`src/rtl/mac_result_fifo_if.sv`:
```
// mac_result_fifo_if: capture-side mac bus plus valid/ready drain port of the result FIFO.
interface mac_result_fifo_if #(parameter int AW = 3);
    logic [2:0]  instruction;
    logic        capture;
    logic        stall_in;
    logic        stall;
    logic [31:0] mac_result;
    logic [7:0]  mac_protect;
    logic        out_valid;
    logic        out_ready;
    logic [39:0] out_data;
    logic        out_mode8;
    logic [1:0]  out_ovf;
    logic [AW:0] count;
    modport master (
        output instruction, capture, stall_in, mac_result, mac_protect, out_ready,
        input  stall, out_valid, out_data, out_mode8, out_ovf, count
    );
    modport slave (
        input  instruction, capture, stall_in, mac_result, mac_protect, out_ready,
        output stall, out_valid, out_data, out_mode8, out_ovf, count
    );
endinterface

```
`src/rtl/mac_result_fifo.sv`:
```
// mac_result_fifo: follows tagged instructions through mac's 3-stage pipe and queues their results;
// stalls mac early enough that every tag in flight already owns a FIFO slot.
module mac_result_fifo #(
    parameter int DEPTH = 8,
    parameter int AW    = 3
) (
    input logic clk,
    input logic reset,
    mac_result_fifo_if.slave bus
);
    // tag pipe entries are {tag, mode8}
    logic [1:0]    t1, t2, t3;
    logic [AW-1:0] wr_ptr, rd_ptr;
    logic [AW:0]   cnt, inflight;
    logic [AW+1:0] occ;
    logic [42:0]   mem [DEPTH];
    logic [42:0]   head, last, entry;
    logic [1:0]    ovf;
    logic          advance, push, pop, unused_instr;
    assign unused_instr = ^bus.instruction[1:0];
    assign inflight = (AW+1)'(t1[1]) + (AW+1)'(t2[1]) + (AW+1)'(t3[1]);
    assign occ = {1'b0, cnt} + {1'b0, inflight};
    assign bus.stall = bus.stall_in | (occ >= (AW+2)'(DEPTH));
    assign advance = !bus.stall;
    assign push = t3[1];
    assign pop = bus.out_valid & bus.out_ready;
    // overflow = protect bits are not a plain sign extension of the lane(s) below them
    always_comb ovf = t3[0] ? {bus.mac_protect[7:4] != {4{bus.mac_result[31]}},
                               bus.mac_protect[3:0] != {4{bus.mac_result[15]}}}
                            : {1'b0, bus.mac_protect != {8{bus.mac_result[31]}}};
    assign entry = {ovf, t3[0], bus.mac_protect, bus.mac_result};
    assign head = mem[rd_ptr];
    assign bus.out_valid = cnt != '0;
    assign {bus.out_ovf, bus.out_mode8, bus.out_data} = bus.out_valid ? head : last;
    assign bus.count = cnt;
    always_ff @(posedge clk)
        if (push) mem[wr_ptr] <= entry;
    always_ff @(posedge clk or posedge reset) begin
        if (reset) begin
            t1 <= '0;
            t2 <= '0;
            t3 <= '0;
            wr_ptr <= '0;
            rd_ptr <= '0;
            cnt <= '0;
            last <= '0;
        end else begin
            if (advance) begin
                t1 <= {bus.capture, bus.instruction[2]};
                t2 <= t1;
            end
            t3 <= advance ? t2 : '0;
            if (push) wr_ptr <= wr_ptr + AW'(1);
            if (pop) rd_ptr <= rd_ptr + AW'(1);
            cnt <= cnt + (AW+1)'(push) - (AW+1)'(pop);
            if (bus.out_valid) last <= head;
        end
    end
    assert property (@(posedge clk) disable iff (reset) !(push && cnt == (AW+1)'(DEPTH)));
endmodule

```
`src/flat_wrapper.sv`:
```
// flat-port wrapper written by rule: the top's interface ports become plain ports
module mac_result_fifo_flat 
#(
    parameter int DEPTH = 8,
    parameter int AW    = 3
)
  (clk, reset, bus_instruction, bus_capture, bus_stall_in, bus_mac_result, bus_mac_protect, bus_out_ready, bus_stall, bus_out_valid, bus_out_data, bus_out_mode8, bus_out_ovf, bus_count);
  mac_result_fifo_if #(.AW(AW)) bus_i ();
  input logic clk;
  input logic reset;
  input wire logic [$bits(bus_i.instruction)-1:0] bus_instruction;
  input wire logic [$bits(bus_i.capture)-1:0] bus_capture;
  input wire logic [$bits(bus_i.stall_in)-1:0] bus_stall_in;
  input wire logic [$bits(bus_i.mac_result)-1:0] bus_mac_result;
  input wire logic [$bits(bus_i.mac_protect)-1:0] bus_mac_protect;
  input wire logic [$bits(bus_i.out_ready)-1:0] bus_out_ready;
  output wire logic [$bits(bus_i.stall)-1:0] bus_stall;
  output wire logic [$bits(bus_i.out_valid)-1:0] bus_out_valid;
  output wire logic [$bits(bus_i.out_data)-1:0] bus_out_data;
  output wire logic [$bits(bus_i.out_mode8)-1:0] bus_out_mode8;
  output wire logic [$bits(bus_i.out_ovf)-1:0] bus_out_ovf;
  output wire logic [$bits(bus_i.count)-1:0] bus_count;
  assign bus_i.instruction = bus_instruction;
  assign bus_i.capture = bus_capture;
  assign bus_i.stall_in = bus_stall_in;
  assign bus_i.mac_result = bus_mac_result;
  assign bus_i.mac_protect = bus_mac_protect;
  assign bus_i.out_ready = bus_out_ready;
  assign bus_stall = bus_i.stall;
  assign bus_out_valid = bus_i.out_valid;
  assign bus_out_data = bus_i.out_data;
  assign bus_out_mode8 = bus_i.out_mode8;
  assign bus_out_ovf = bus_i.out_ovf;
  assign bus_count = bus_i.count;
  mac_result_fifo #(.DEPTH(DEPTH), .AW(AW)) u_core (.clk(clk), .reset(reset), .bus(bus_i));
endmodule
```
`config.mk`:
```
export PLATFORM = ihp-sg13g2
export DESIGN_NAME = mac_result_fifo_flat
export DESIGN_NICKNAME = d
export VERILOG_FILES = /design/src/rtl/mac_result_fifo_if.sv /design/src/rtl/mac_result_fifo.sv /design/src/flat_wrapper.sv
export SDC_FILE = /design/constraint.sdc
export NUM_CORES = 1
export LEC_CHECK = 0
export BUFFER_PORTS_ARGS = -buffer_cell sg13g2_buf_4
export CORE_ASPECT_RATIO = 1.25
export CORE_MARGIN = 20
export CORE_UTILIZATION = 60
export CTS_BUF_LIST = sg13g2_buf_8
export CTS_CLUSTER_SIZE = 4
export DETAILED_ROUTE_END_ITERATION = 6
export PLACE_DENSITY = 0.82
export RECOVER_POWER = 25
export SKIP_LAST_GASP = 1
export SYNTH_ARGS = -nofsm -noshare
export SYNTH_HDL_FRONTEND = slang
export SYNTH_SLANG_ARGS = --single-unit
```
`constraint.sdc`:
```
create_clock -name clk -period 1.5 [get_ports clk]
set_clock_uncertainty 0.15 [all_clocks]
set_input_delay 0 -clock clk [delete_from_list [all_inputs] [get_ports clk]]
set_output_delay 0 -clock clk [all_outputs]
set_load 0.1 [all_outputs]
```
==> results.ini, run 1 <==
[floorplanning]
core_um2 = 56900
rows = 70
well_tap_count = 0
die_x_um = 256
start_util = 0.612
die_h_um = 309
io_pins = 97
fp.dieArea_um2 = 79100

[timing]
worst_slew_pin_slew_ns = 0.430
post-route-period-util = 1.19
maxSlewViolCount = 0
relSlewSlack = 0.828
drv_fanout = 1
finalWorstSetupSlack_ns = -0.279
max_freq_ghz = 0.562
setup_viol = 75
grt_setup_unrepaired = true
hold_violations = 0
period_needed_ns = 1.78

[finish]
final_cells = 2229
syn2layout_area_growth_pct = 27.0
fin_nets = 2267
drive_gt1_frac = 0.164
n_antenna_cell = 0
fillers = 2034

[clock_network]
cts_max_path_buffers = 3
clkSlewWorstSetupHoldPaths_ns = 0.02
htreeDepth = 4
cts_buffers = 118
cts_tree = done
cts_root_buffer = buf_8
clkSinkCount = 403
insertion_delay_ns = 0.36

[detailed_routing]
viasPerCell = 5.87
wl_metal4_mm = 2.08
drt-wirelength-per-cell_um = 29.0
drtAntennaViolNets = 0
wl_mm = 64.5
drt_iter0_drc = 725
via_count = 13100
drc = 0
drt-pass1-iter-count = 4
wl_metal2_mm = 37.3
metal3_length_mm = 25.2

[flow_run]
drv_cap = 0

[setup_path]
required_ns = 1.35
start_kind = register
path_max_fanout = 8
arrival_ns = 1.63
critPathCaptureType = output port
critPathKind = reg -> out

[global_route]
grt_use_total = 0.104
grt_pass1_wl_mm = 96.9
grt_pass1_vias = 13700
grt_max_degree = 17
grt_overflow = 0
antenna_found_initial = 0

[yosys]
synth_warnings = 1
syn_avg_cell_area_um2 = 23.1
synth-seq-area-share = 0.567
netlist_area_um2 = 34800
yosysUniqueCellTypes = 34
synthFlopType = dfrbpq_1
postSynthRegisterBits = 403
syn_inst = 1506

[worst_hold_path]
min_path_type = in -> reg

[placement]
dp_slack_ns = -0.298
routabilityCongestion = 0.490
port_buffers = 94
dp_hpwl_mm = 42.7
placed_cells = 1990

[run_status]
outcome = finished with violations
violations = max-fanout violations, negative setup slack

what timing repair did:
action / CTS / global route
resized for setup: 113 / 78
endpoints found under the hold margin: 338 / 0
setup endpoints to repair: 58 / 90
hold buffers: 44 / 0
pin swaps: 44 / 32
setup buffers: 53 / 38
cells in the final DEF (no fill, tap or decap), types with 7 or more instances in the layout:
| cell type | netlist | layout |
|---|---|---|
| and2_1 | 9 | 9 |
| inv_1 | 19 | 19 |
| nand2_1 | 56 | 59 |
| mux4_1 | 43 | 43 |
| o21ai_1 | 225 | 225 |
| buf_2 | 55 | 50 |
| buf_16 | 3 | 18 |
| buf_4 | 28 | 63 |
| nand2b_1 | 170 | 170 |
| a221oi_1 | 7 | 7 |
| nor2_1 | 21 | 22 |
| mux2_1 | 336 | 336 |
| dlygate4sd3_1 | 0 | 44 |
| nor3_1 | 7 | 7 |
| buf_8 | 43 | 223 |
| buf_1 | 34 | 143 |
| dfrbpq_1 | 403 | 400 |
| tiehi | 1 | 344 |
worst paths after layout:
kind | startpoint | to | slack, ns | cells after the start
max | u_core.rd_ptr[0]$_DFFE_PP0P_ | bus_out_data[20] | -0.28 | 7
min | bus_capture | u_core.t1[1]$_DFFE_PP0N_ | 0.08 | 3
max reg2reg | u_core.rd_ptr[0]$_DFFE_PP0P_ | u_core.last[14]$_DFF_PP0_ | -0.27 | 14
min reg2reg | u_core.mem[1][42]$_DFFE_PP_ | u_core.mem[1][42]$_DFFE_PP_ | 0.14 | 2
max in group asynchronous | reset | u_core.last[7]$_DFF_PP0_ | 0.52 | 4
min in group asynchronous | reset | u_core.wr_ptr[0]$_DFFE_PP0P_ | 0.22 | 3
layer usage:
| layer | up-vias | global-route usage | part of all wire |
|---|---|---|---|
| Metal1 | 6705 | - | - |
| Metal2 | 6086 | 0.281 | 0.58 |
| Metal3 | 293 | 0.150 | 0.39 |
| Metal4 | 0 | 0.00172 | 0.032 |
| Metal5 | - | 0 | 0 |
worst max-delay path: stages, from the launching register on:
cell,delay [ns]
dfrbpq_2,0.22
buf_4,0.15
buf_8,0.10
buf_2,0.11
o21ai_1,0.09
mux4_1,0.24
o21ai_1,0.20
buf_8,0.17
cell families after synthesis:
group           Yosys count  synth area share
flops                   403             0.567
mux                     379             0.222
simple gates            294            0.0752
compound gates          239            0.0635
buf+inv                 182            0.0691
xor+xnor                  8           0.00333
other cells               1          0.000208
area by class of cell:
class	instances	area, um2	share of cell area
Inverter	19	105	0.00238
Clock inverter	1	5.44	0.000123
Sequential cell	403	19700	0.446
Multi-Input combinational cell	920	12700	0.286
Tie cell	344	2500	0.0564
Timing Repair Buffer	413	6170	0.140
Clock buffer	129	3040	0.0688
per-stage QoR:
| stage | TNS, ns | hold slack [ns] | utilization | area [um2] |
|---|---|---|---|---|
| after floorplan | -46.92 | -0.0187 | - | 37400 |
| after global placement | 0 | 0.0456 | 0.679 | 38600 |
| after detailed placement | -4.65 | 0.0483 | 0.679 | 38600 |
| after CTS | -10.79 | 0.0306 | 0.766 | 43600 |
| after global routing | -29.03 | 0.0366 | 0.778 | 44200 |
| final | -10.17 | 0.0754 | 0.778 | 44200 |
sequential cells by signal, indices dropped and copies added, names as in the netlist:
signal	cells
u_core.t2	2
u_core.bus.count	4
u_core.last	43
u_core.mem	344
u_core.t1	2
u_core.rd_ptr	3
u_core.wr_ptr	3
u_core.t3	2
synthesized netlist by cell type, types with 2 or more instances:
master,n,area [um2]
dfrbpq_1,403,19700
mux2_1,336,6100
o21ai_1,225,2040
nand2b_1,170,1540
nand2_1,56,406
buf_2,55,499
buf_8,43,1010
mux4_1,43,1640
buf_1,34,247
buf_4,28,406
nor2_1,21,152
inv_1,19,103
and2_1,9,81.6
a221oi_1,7,102
nor3_1,7,63.5
nand3_1,5,45.4
a21oi_1,4,36.3
nand4_1,4,43.5
nor2b_1,4,36.3
nor4_2,4,87.1
xnor2_1,4,58.1
xor2_1,4,58.1
buf_16,3,136
nand2_2,3,32.7
nor2_2,3,32.7
or2_1,3,27.2
a22oi_1,2,21.7
Power of run 1 is not shown: default switching activity piles up to over one toggle a cycle in this logic, so the estimate is an artifact.
==> run 2: changes to the inputs <==
Settings changed: CORE_ASPECT_RATIO 1.25 to unset.
==> run 2 against run 1 <==
Compared with the run above: the run still ends with max-fanout violations, negative setup slack unresolved; register-to-register slack improved by 0.04 ns; die area fell by 0.15%; maximum frequency fell by 2.4%; core utilization decreased by 0.19 points; wire length is 1.6% higher; final cell count is 0.31% lower; via count hardly changed; count of clock-buffer cells in the layout is the same; non-clock buffer count down 7; sequential share of layout area decreased by 0.18 points; global-route usage shrank 0.052 points; first-iteration DRC count increased by 4.7%; critical endpoint is now bus_out_data[2]; largest cell class unchanged.
==> results.ini, run 2 (same netlist as run 1, synthesis figures left out) <==
[floorplanning]
core_um2 = 57300  ; was 56900 um2
die_h_um = 281  ; was 309 um
die_x_um = 281  ; was 256 um
fp.dieArea_um2 = 78900  ; was 79100 um2
io_pins = 97  ; unchanged
well_tap_count = 0  ; unchanged
rows = 63  ; was 70
start_util = 0.608  ; was 0.612

[clock_network]
cts_tree = done  ; unchanged
cts_buffers = 118  ; unchanged
cts_max_path_buffers = 3  ; unchanged
clkSlewWorstSetupHoldPaths_ns = 0.03  ; was 0.02 ns
cts_root_buffer = buf_8  ; unchanged
insertion_delay_ns = 0.35  ; was 0.36 ns
clkSinkCount = 403  ; unchanged
htreeDepth = 4  ; unchanged

[detailed_routing]
via_count = 13100  ; about the same
drt_iter0_drc = 759  ; was 725
drc = 0  ; unchanged
wl_mm = 65.6  ; was 64.5 mm
drt-wirelength-per-cell_um = 29.5  ; was 29.0 um
drtAntennaViolNets = 0  ; unchanged
drt-pass1-iter-count = 5  ; was 4
viasPerCell = 5.89  ; was 5.87

[setup_path]
arrival_ns = 1.67  ; was 1.63 ns
critPathCaptureType = output port  ; unchanged
reg2reg_slack_ns = -0.23  ; was -0.27 ns
start_kind = register  ; unchanged
required_ns = 1.35  ; about the same
path_max_fanout = 8  ; unchanged
critPathKind = reg -> out  ; unchanged
worstPathCellList = buf_8, buf_16, buf_16, nand2b_1, o21ai_1, mux4_1, o21ai_1, buf_8  ; was buf_4, buf_8, buf_2, o21ai_1, mux4_1, o21ai_1, buf_8
max_stage_delay_ns = 0.29  ; was 0.24 ns
critPathSlowestCell = mux4_1  ; unchanged

[global_route]
grt_pass1_wl_mm = 98.0  ; was 96.9 mm
antenna_found_initial = 0  ; unchanged
grt_max_degree = 17  ; unchanged
grt_pass1_vias = 13600  ; was 13700
grt_overflow = 0  ; unchanged
grt_use_total = 0.104  ; about the same

[timing]
relSlewSlack = 0.830  ; was 0.828
period_needed_ns = 1.82  ; was 1.78 ns
maxSlewViolCount = 0  ; unchanged
setup_viol = 132  ; was 75
worst_slew_pin_slew_ns = 0.425  ; was 0.430 ns
post-route-period-util = 1.22  ; was 1.19
drv_fanout = 1  ; unchanged
max_freq_ghz = 0.549  ; was 0.562 GHz
finalWorstSetupSlack_ns = -0.323  ; was -0.279 ns
hold_violations = 0  ; unchanged
grt_setup_unrepaired = true  ; unchanged

[run_status]
violations = max-fanout violations, negative setup slack  ; unchanged
outcome = finished with violations  ; unchanged

[worst_hold_path]
min_path_type = in -> reg  ; unchanged

[finish]
largest_reg_flops = 344  ; unchanged
drive_gt1_frac = 0.160  ; was 0.164
syn2layout_area_growth_pct = 27.5  ; was 27.0%
n_antenna_cell = 0  ; unchanged
fin_nets = 2260  ; was 2267
final_core_util = 0.776  ; was 0.778
regMostFlops = u_core.mem  ; unchanged
mostFrequentLayoutCell = dfrbpq_1  ; unchanged
most-common-layout-cells = dfrbpq_1, tiehi, mux2_1, o21ai_1, buf_8  ; unchanged

[flow_run]
drv_cap = 0  ; unchanged

[placement]
port_buffers = 94  ; unchanged
dp_slack_ns = -0.00524  ; was -0.298 ns
routabilityCongestion = 0.497  ; was 0.490
dp_hpwl_mm = 43.4  ; was 42.7 mm

[run 2: cell type report]
type / count / area [um2]
clock inverters: 1 / 5.44
fillers: 1992 / 12800
flip-flops and latches: 403 / 19700
tie cells: 344 / 2500
multi-input cells: 920 / 12700
repair buffers: 406 / 6350
inverters: 19 / 103
clock buffers: 129 / 3040
[run 2: per-layer routing]
metal	routed length, um	vias up	GRT usage
Metal1	-	6687	-
Metal2	37700	6101	0.274
Metal3	25500	301	0.151
Metal4	2330	3	0.00423
Metal5	36	-	0
[run 2: what timing repair did]
| item | in CTS | in global routing |
|---|---|---|
| pin swaps | 46 | 29 |
| hold buffers | 43 | 0 |
| setup buffers | 55 | 34 |
| endpoints found under the setup margin | 44 | 83 |
| resized for setup | 164 | 42 |
| hold endpoints to repair | 337 | 0 |
[run 2: final timing paths]
check / depth (start not counted) / from / endpoint
setup / recovery: 8 / u_core.rd_ptr[0]$_DFFE_PP0P_ / bus_out_data[2]
hold / removal: 6 / bus_stall_in / u_core.t3[1]$_DFF_PP0_
setup reg to reg: 13 / u_core.rd_ptr[0]$_DFFE_PP0P_ / u_core.last[3]$_DFF_PP0_
hold reg to reg: 2 / u_core.mem[0][40]$_DFFE_PP_ / u_core.mem[0][40]$_DFFE_PP_
max in group asynchronous: 4 / reset / u_core.last[4]$_DFF_PP0_
min in group asynchronous: 2 / reset / u_core.t1[1]$_DFFE_PP0N_
[run 2: through the flow]
step | setup TNS [ns] | cell area, um2 | cells | hold slack [ns]
floorplan | -46.92 | 37400 | 1849 | -0.0187
detailed placement | -0.00524 | 38400 | 1974 | 0.0473
global placement | 0 | 38400 | 1974 | 0.0455
global route | -26.29 | 44400 | 2222 | 0.0517
CTS | -8.01 | 44000 | 2202 | 0.00773
finish | -10.58 | 44400 | 2222 | 0.0644
[run 2: critical path: cells and delay by family, from the launching register on]
| kind | cells | cell delay [ns] |
|---|---|---|
| compound gates | 2 | 0.32 |
| buf+inv | 4 | 0.42 |
| flops | 1 | 0.23 |
| mux | 1 | 0.29 |
| simple gates | 1 | 0.06 |
Power of run 2 is left out for the same reason.
